`src/rtl/pc_sequencer.sv`:
```
// pc_sequencer: fetch-stage PC register with branch/jump/jr resolution, delay-slot semantics and redirect counting
module pc_sequencer #(
  parameter logic [31:0] RESET_PC = 32'h0000_3000
) (
  input  logic        clk,
  input  logic        reset,
  input  logic        stall,
  input  logic        imem_ready,
  input  logic [31:0] instr_d,
  input  logic [31:0] pc_d,
  input  logic [31:0] rs_val,
  input  logic [31:0] rt_val,
  input  logic [2:0]  jmp_op,
  output logic [31:0] pc_f,
  output logic        fetch_en,
  output logic [31:0] link_d,
  output logic        taken,
  output logic        addr_err,
  output logic [31:0] br_cnt
);
  typedef enum logic [1:0] {BOOT, RUN, ERR} state_t;
  state_t r_state, w_state_nxt;
  logic [31:0] r_pc, r_br_cnt, w_pc_d4, w_bt, w_jt, w_pc_nxt;
  logic r_addr_err, w_adv, w_beq, w_bne, w_j, w_jr, w_br_taken, w_mis;
  assign w_beq = jmp_op == 3'd1;
  assign w_bne = jmp_op == 3'd2;
  assign w_j = jmp_op == 3'd3;
  assign w_jr = jmp_op == 3'd4;
  assign w_pc_d4 = pc_d + 32'd4;
  assign w_bt = w_pc_d4 + {{14{instr_d[15]}}, instr_d[15:0], 2'b00};
  assign w_jt = {w_pc_d4[31:28], instr_d[25:0], 2'b00};
  assign w_br_taken = (w_beq & (rs_val == rt_val)) | (w_bne & (rs_val != rt_val));
  assign taken = w_br_taken | w_j | w_jr;
  // misalignment only matters when the jr target would actually be applied
  assign w_mis = w_jr & (rs_val[1:0] != 2'b00);
  assign w_adv = (r_state == RUN) & ~stall & imem_ready;
  assign w_pc_nxt = w_br_taken ? w_bt : w_j ? w_jt : w_jr ? rs_val : r_pc + 32'd4;
  always_comb begin
    w_state_nxt = r_state;
    if (r_state == BOOT) w_state_nxt = RUN;
    else if (r_state == RUN && w_adv && w_mis) w_state_nxt = ERR;
  end
  always_ff @(posedge clk) begin
    if (reset) begin
      r_state <= BOOT;
      r_pc <= RESET_PC;
      r_br_cnt <= 32'd0;
      r_addr_err <= 1'b0;
    end else begin
      r_state <= w_state_nxt;
      if (w_adv) begin
        if (w_mis) r_addr_err <= 1'b1;
        else begin
          r_pc <= w_pc_nxt;
          if (taken) r_br_cnt <= r_br_cnt + 32'd1;
        end
      end
    end
  end
  assign pc_f = r_pc;
  assign fetch_en = (r_state == RUN) & ~stall;
  assign link_d = pc_d + 32'd8;
  assign addr_err = r_addr_err;
  assign br_cnt = r_br_cnt;
endmodule

```
`config.mk`:
```
export PLATFORM = ihp-sg13g2
export DESIGN_NAME = pc_sequencer
export DESIGN_NICKNAME = d
export VERILOG_FILES = /design/src/rtl/pc_sequencer.sv
export SDC_FILE = /design/constraint.sdc
export NUM_CORES = 1
export LEC_CHECK = 0
export ABC_AREA = 1
export BUFFER_PORTS_ARGS = -buffer_cell sg13g2_buf_2
export CORE_UTILIZATION = 49
export CTS_CLUSTER_DIAMETER = 200
export DETAILED_ROUTE_END_ITERATION = 7
export PLACE_DENSITY = 0.79
export SYNTH_ARGS = -nofsm -noshare
export SYNTH_HDL_FRONTEND = slang
export SYNTH_SLANG_ARGS = --single-unit
```
`constraint.sdc`:
```
create_clock -name clk -period 2.8 [get_ports clk]
set_input_delay 0.56 -clock clk [delete_from_list [all_inputs] [get_ports clk]]
set_output_delay 0.56 -clock clk [all_outputs]
set_load 0.02 [all_outputs]
```
### After elaboration in Yosys (flattened, before gate mapping)

Cells that the tools add are included.

| word-level totals | value |
|---|---|
| register bits | 67 |
| input port bits | 135 |
| output and inout port bits | 99 |
| word-level logic and storage cells | 41 |

| cells by class | value |
|---|---|
| add/sub/neg operators | 5 |
| equality and inequality tests | 7 |
| mux-type cells | 5 |
| bitwise gates (word level) | 10 |
| reduce and logical (&&, ||, !) cells | 9 |

Operators by type and width:

| cell | count |
|---|---|
| 2-to-1 mux 32 bit | 3 |
| adder 32 x 3 -> 32 bit (second input constant) | 2 |
| adder 32 x 1 -> 32 bit (second input constant) | 1 |
| adder 32 bit | 1 |
| adder 32 x 4 -> 32 bit (second input constant) | 1 |
| == test 32 bit | 1 |
| inequality test 32 bit | 1 |
| == test 3 x 2 -> 1 bit (second input constant) | 2 |
| bitwise AND 1 bit | 5 |
| AND reduction 2 bit | 2 |
| nonzero test 2 bit | 2 |
| == test 3 x 1 -> 1 bit (second input constant) | 1 |
| == test 3 bit (second input constant) | 1 |
| bitwise OR 1 bit | 3 |
| AND reduction 3 bit | 1 |
| == test 2 x 1 -> 1 bit (second input constant) | 1 |
| logical AND 1 bit | 2 |
| logical NOT 2 bit | 1 |
| 2-to-1 mux 1 bit | 2 |
| NOT 1 bit | 2 |
| OR reduction 2 bit | 1 |

### Depth between registers and ports, before layout

Gate-level depths: netlist (run 1).

| logic depth | value |
|---|---|
| word-level depth | 7 |
| gate-level depth with buffers | 33 |

### Least setup slack after synthesis (run 1)

OpenSTA, ideal clock, no wires.

| timing path | value |
|---|---|
| path type | input port to flip-flop |
| start | in pc_d[3] |
| end | reg r_pc[30] (netlist: pc_f[30]) |
| arrival time | 2.934 ns |
| path slack | -0.257 ns |
| cell stages on the path | 27 |
| buffers on the path | 1 |
| cell sequence | buf_4 -> nand2_2 -> nor3_2 -> nand2_2 -> nor2_1 -> inv_1 -> nor2_2 -> nand2_2 -> nor2_2 -> nand3_1 -> nor2_1 -> nand4_1 -> a22oi_1 -> a21oi_1 -> xnor2_1 -> inv_1 -> nor3_1 -> nand2_1 -> nand2_1 -> nand2_1 -> nand2_2 -> nand3_1 -> nand3_1 -> nand2_1 -> nand3_1 -> nand3_1 -> a21oi_2 |

| between the ends | value |
|---|---|
| longest elaborated chain between the ends | 3 |

RTL lines:

| what | RTL line | text |
|---|---|---|
| from (decl) | 10 | `input logic [31:0] pc_d,` |
| adder 32 x 3 -> 32 bit (*) | 29 | `assign w_pc_d4 = pc_d + 32'd4;` |
| adder 32 bit or 2-to-1 mux 32 bit (tied branches) | 30, 37 |  |
| 2-to-1 mux 32 bit (*) | 37 | `assign w_pc_nxt = w_br_taken ? w_bt : w_j ? w_jt : w_jr ? rs_val : r_pc + 32'd4;` |
| to (signal assigned) | 54 | `r_pc <= w_pc_nxt;` |
| to (decl) | 23 | `logic [31:0] r_pc, r_br_cnt, w_pc_d4, w_bt, w_jt, w_pc_nxt;` |

Every way passes the cells marked *; elsewhere a longest branch is shown, timed or not.
A chain may end at the register's enable or synchronous reset.

### Final worst setup path (run 1)

| timing path | value |
|---|---|
| start | in pc_d[4] |
| end | reg r_pc[12] (netlist: pc_f[12]) |

| between the ends | value |
|---|---|
| longest elaborated chain between the ends | 3 |

RTL lines:

| what | RTL line | text |
|---|---|---|
| adder 32 x 3 -> 32 bit | 29 |  |
| adder 32 bit | 30 | `assign w_bt = w_pc_d4 + {{14{instr_d[15]}}, instr_d[15:0], 2'b00};` |
| 2-to-1 mux 32 bit | 37 |  |

Every way passes these cells.

==> flow_metrics.tcl, run 1 <==
set metrics [dict create \
    n_antenna_cell 0 \
    hold_path_depth 2 \
    drive_gt1_share_pct 25.5 \
    postRouteAntennaNets 0 \
    cts-root-buf "buf_8" \
    path_clk_slew_ps 30 \
    finalHoldViolCount 0 \
    worstPathArrival_ps 3170 \
    grt_pass1_wl_microns 62900 \
    r2r_start "pc_f[2]" \
    taps 0 \
    power.density_nw_per_um2 176 \
    required_ps 2960 \
    fillCellCount 1056 \
    final_nets 1872 \
    pre_cts_slack_ps -392 \
    fmax_mhz 332 \
    holdCritPathClass "register to register" \
    worstSetupStartpointType "input pin" \
    place_inst 1548 \
    io_buffers 227 \
    violations "max-fanout violations, negative setup slack" \
    rsz0062_at_grt "true" \
    fin_util_pct 78.5 \
    crit_cells 30 \
    die_x_microns 192 \
    drt_first_pass_iters 5 \
    finalCriticalPeriod_ps 3020 \
    vias 10000 \
    dieArea_sq_um 36900 \
    cpMaxStageDelayCell "xnor2_1" \
    place_congestion 0.595 \
    tns_ps -3470 \
    initial_core_util_pct 49.8 \
    cp_max_fo 3 \
    drt-total-wl_microns 43100 \
    worst_pin_slew_ps 286 \
    cp-end-kind "register" \
    min_period_over_period_pct 108 \
    rr_worst_depth 31 \
    relSlewSlack_pct 88.6 \
    cpMostUsedCell "buf_1" \
    antenna_found_initial 0 \
    synth.distinct_cells 34 \
    crit_start "pc_d[4]" \
    syn_area_per_cell_sq_um 11.7 \
    cts_max_path_buffers 2 \
    worst_slack_ps -216 \
    drt-vias-per-instance 5.73 \
    critical_path_class "input pin to register" \
    hold_buffers 0 \
    status "finished with violations" \
    synth_seq_cells 67 \
    fin_worst_skew_ps 8.65 \
    grt_overflow 0 \
    grt_max_degree 17 \
    grt_usage_pct 14.9 \
    io_pins 234 \
    clkSinkCount 67 \
    r2r_slack_ps -150 \
    drc_errors 0 \
    hp-start "addr_err" \
    cts_tree "built" \
    slew_viol_final 0 \
    dieHeight_microns 192 \
    finalNonFillerCells 1748 \
    grt_pass1_vias 9249 \
    syn_to_final_growth_pct 57.6 \
    h-tree-depth 4 \
    syn_area_sq_um 12100 \
    drv_cap 0 \
    ys_seq_area_share_pct 27.2 \
    drtIter0Drc 843 \
    synthCells 1032 \
    rr_endpoint "pc_f[30]" \
    worst-path-buf-inv 16 \
    critPathMaxStageDelay_ps 180 \
    cp_top_family "buffers and inverters" \
    p_leak_uw 0.472 \
    min_to "addr_err" \
    drv_fanout 1 \
    clk_latency_ps 290 \
    row_count 41 \
    vdd_ir_drop_max_v 0.00494 \
    cts_made_buffers 17 \
    yosysWarnings 1 \
    setup_violations 28 \
    dp_hpwl_microns 30400 \
    core_area_sq_um 24300 \
    detail_route.wl_per_cell_microns 24.7 \
]
## sequential cells by signal (all words and copies together) (netlist names)
name,flops
pc_f,32
r_state,2
addr_err,1
br_cnt,32
## kinds of logic (layout without fill, tap and decap cells)
kind of cell | after synthesis | in the layout | share of synthesized area (%)
AOI/OAI and AO/OA | 200 | 200 | 16.8
xor gates and xnor gates | 101 | 101 | 12.1
buffers and inverters | 184 | 834 | 9.95
DFF | 67 | 67 | 27.2
muxes | 1 | 1 | 0.150
other | 1 | 67 | 0.0601
and+or+nand+nor | 478 | 478 | 33.7
## worst max-delay path by stage
stage	endpoint	slack [ps]
detailed placement	pc_f[31]	-390
global route	pc_f[30]	-410
global placement	pc_f[31]	-270
finish	pc_f[12]	-220
CTS	link_d[30]	-50
floorplan	pc_f[30]	-200
## repair_timing
item,4_1_cts,5_1_grt
setup endpoints to repair,11,40
gates resized for setup,20,121
setup buffers,160,91
pin swaps,26,88
## layout make-up
type	instances	area (sq um)	area share [%]
multi-input combinational	780	7980	41.9
sequential	67	3290	17.3
tie	67	486	2.56
clock buffer	17	749	3.94
clock inverter	13	70.8	0.372
timing repair buffer	665	5640	29.6
inverter	139	811	4.26
## per-layer routing
| layer | GRT usage (%) | up-vias | wire length (microns) |
|---|---|---|---|
| Metal5 | 0 | - | 98 |
| Metal4 | 2.90 | 13 | 5040 |
| Metal3 | 19.9 | 697 | 16100 |
| Metal2 | 39.3 | 4495 | 21800 |
| Metal1 | - | 4803 | - |
## layout by cell type, fill, tap and decap left out, types with 18 or more instances in the layout
cell	instances
a21oi_1	89
a221oi_1	25
buf_1	401
buf_16	18
buf_2	244
buf_8	19
dfrbpq_1	62
inv_1	132
nand2_1	102
nand2_2	59
nand3_1	56
nor2_1	97
nor2_2	37
nor3_1	29
o21ai_1	56
tiehi	67
xnor2_1	68
xor2_1	33
## cells in the mapped netlist, drive strengths merged
| cell | count | share of area, % |
|---|---|---|
| xor2 | 33 | 4.0 |
| nand2 | 161 | 10 |
| inv | 139 | 6.4 |
| buf | 45 | 3.5 |
| nand2b | 18 | 1.4 |
| nand4 | 12 | 1.1 |
| nor2b | 24 | 1.8 |
| tiehi | 1 | 0.060 |
| and4 | 1 | 0.12 |
| nor4 | 11 | 0.99 |
| mux2 | 1 | 0.15 |
| a21oi | 104 | 8.1 |
| and2 | 7 | 0.53 |
| a21o | 5 | 0.53 |
| nor2 | 134 | 8.7 |
| o21ai | 56 | 4.2 |
| nor3 | 43 | 3.4 |
| and3 | 1 | 0.11 |
| a22oi | 10 | 0.90 |
| dfrbpq | 67 | 27 |
| xnor2 | 68 | 8.2 |
| nand3b | 10 | 1.1 |
| nand3 | 56 | 4.2 |
| a221oi | 25 | 3.0 |
## power breakdown
part / internal [uW] / switching (uW)
clock: 867 / 380
sequential: 1320 / 13.5
combinational: 352 / 421
total: 2540 / 815
## per-stage QoR
step	total power, uW	instance area [sq um]	hold slack (ps)
2_1_floorplan	1680	12600	279
3_3_place_gp	1940	16200	288
3_5_place_dp	1950	16200	289
4_1_cts	3260	18300	297
5_1_grt	3470	19000	310
6_report	3360	19000	293
## tightest hold or removal path: cells and delay by family, from the launching register on
kind | cells | cell delay [ps]
flip-flops | 1 | 170
AO/OA/AOI/OAI | 1 | 60
buffers and inverters | 1 | 30
Note: power is estimated with default switching activity, not from simulation.
==> inputs of run 2 (changes only) <==
Settings changed: CORE_UTILIZATION 49 to 53, PLACE_DENSITY 0.79 to 0.81.
Clock period 2.8 ns to 3 ns, I/O delays scaled along.
==> run 2 against run 1 <==
  * Worst setup slack gained 180 ps
  * The run still ends with max-fanout violations, negative setup slack unresolved
  * Critical path depth rose by 1
  * Largest power group unchanged
  * Count of clock-buffer cells in the layout unchanged
  * Core utilization down 0.45 points
  * First-iteration DRC count decreased by 18%
  * Cell count fell by 9.4%
  * Cell area fell by 9.2%
  * Sequential share of layout area increased by 1.7 points
  * Flip-flop and latch count is the same
  * Clock skew grew 0.68 ps
  * Non-clock buffer count down 164
==> flow_metrics.tcl, run 2 (synthesis gave the netlist of run 1 again) <==
set metrics [dict create \
    core_area_sq_um 22100 \
    dp_hpwl_microns 28400 \
    cp-end-kind "register" \
    relSlewSlack_pct 88.8 \
    hold_buffers 0 \
    fillCellCount 1059 \
    endpoint "pc_f[30]" \
    r2r_slack_ps -30 \
    setup_violations 2 \
    slew_viol_final 0 \
    path_clk_slew_ps 30 \
    cpMaxStageDelayCell "dfrbpq_2" \
    dieHeight_microns 186 \
    critPathMaxStageDelay_ps 210 \
    grt_pass1_wl_microns 51600 \
    cts_tree "built" \
    io_buffers 227 \
    vdd_ir_drop_max_v 0.00434 \
    drc_errors 0 \
    drtIter0Drc 692 \
    worst_pin_slew_ps 281 \
    grt_pass1_vias 7923 \
    final_nets 1708 \
    required_ps 3170 \
    finalHoldViolCount 0 \
    cp_max_fo 4 \
    power.density_nw_per_um2 173 \
    fmax_mhz 330 \
    die_x_microns 186 \
    totalPowerFinal_uw 2990 \
    drv_fanout 1 \
    holdCritPathClass "register to register" \
    worstSetupStartpointType "register" \
    worstPathArrival_ps 3210 \
    grt_max_degree 17 \
    critical_path_class "register to register" \
    drt_first_pass_iters 4 \
    crit_start "pc_f[2]" \
    seq_area_sq_um 3290 \
    finalCriticalPeriod_ps 3030 \
    p_leak_uw 0.412 \
    cp_top_family "simple AND/OR/NAND/NOR gates" \
    rr_endpoint "pc_f[30]" \
    taps 0 \
    whs_ps 301 \
    cts-root-buf "buf_8" \
    n_antenna_cell 0 \
    tns_ps -43.1 \
    clkSinkCount 67 \
    drt-total-wl_microns 36800 \
    drv_cap 0 \
    cts_max_path_buffers 2 \
    worst_slack_ps -32.7 \
    rsz0062_at_grt "true" \
    row_count 39 \
    crit_cells 31 \
    postRouteAntennaNets 0 \
    grt_usage_pct 13.1 \
    dieArea_sq_um 34600 \
    antenna_found_initial 0 \
    min_period_over_period_pct 101 \
    worst-path-buf-inv 1 \
    fin_worst_skew_ps 9.33 \
    io_pins 234 \
    initial_core_util_pct 54.5 \
    mostFrequentLayoutCell "buf_1" \
    clk_latency_ps 300 \
    detail_route.wl_per_cell_microns 23.3 \
    drt-vias-per-instance 5.53 \
    r2r_start "pc_f[2]" \
    grt_overflow 0 \
    vias 8758 \
    cts_made_buffers 17 \
    place_congestion 0.581 \
    syn_to_final_growth_pct 43.1 \
    violations "max-fanout violations, negative setup slack" \
    status "finished with violations" \
    rr_worst_depth 31 \
    multi_input_area_sq_um 7710 \
    h-tree-depth 4 \
    layout_common_cells "buf_1 (264), buf_2 (231), inv_1 (143)" \
    drive_gt1_share_pct 22.2 \
]
[run 2: changes by cell type in the layout (fill, tap and decap cells not counted), moves of 11 or more]
cell     previous run  this run
nand2_1           102       121
buf_1             401       264
inv_1             132       143
buf_2             244       231
buf_8              19         4
nor2_2             37        26
nor2_1             97       108
nand2_2            59        40
[run 2: worst min path at each step]
stage                     from         end  slack (ps)  depth (start not counted)
detailed placement  r_state[0]  r_state[0]         300                          2
global placement      addr_err    addr_err         290                          2
global route          addr_err    addr_err         320                          2
CTS                 r_state[0]  r_state[0]         310                          2
finish              r_state[0]  r_state[0]         300                          2
floorplan           r_state[0]  r_state[0]         280                          2
[run 2: repair_timing]
item	CTS	global route
setup buffers	1	73
pin swaps	0	50
resized for setup	0	45
setup endpoints to repair	2	16
hold endpoints to repair	0	0
[run 2: stage by stage]
step                      util [%]  instances  cell area (sq um)  setup WS [ps]
after global routing          78.0       1584              17300           -222
final                         78.0       1584              17300          -32.7
after detailed placement      70.8       1481              15700           -149
after CTS                     74.5       1512              16500           8.30
after global placement        70.8       1481              15700          -68.1
after floorplan                  -       1098              12600          -46.8
[run 2: final cells by class]
class                   count  share of cell area, %
repair buffers            501                   24.2
multi-input cells         780                   44.6
flip-flops and latches     67                   19.0
clock inverters            13                  0.409
inverters                 139                   4.56
tie cells                  67                   2.81
clock buffers              17                   4.34
[run 2: power breakdown]
part / total, uW / internal, uW / switching [uW]
combinational: 592 / 253 / 338
sequential: 1240 / 1230 / 11.0
clock: 1160 / 810 / 349
total: 2990 / 2300 / 698
[run 2: tightest hold or removal path, cell delays in order (launching register included)]
cell and delay [ps]:
dfrbpq_1 170, nand2_1 40, a21oi_1 50
[run 2: layer usage]
layer / global-route usage [%] / vias to the layer above / wire [microns]
Metal5: 0 / - / 0
Metal2: 34.4 / 3886 / 19400
Metal4: 0.935 / 0 / 3000
Metal3: 18.7 / 408 / 14400
Metal1: - / 4464 / -
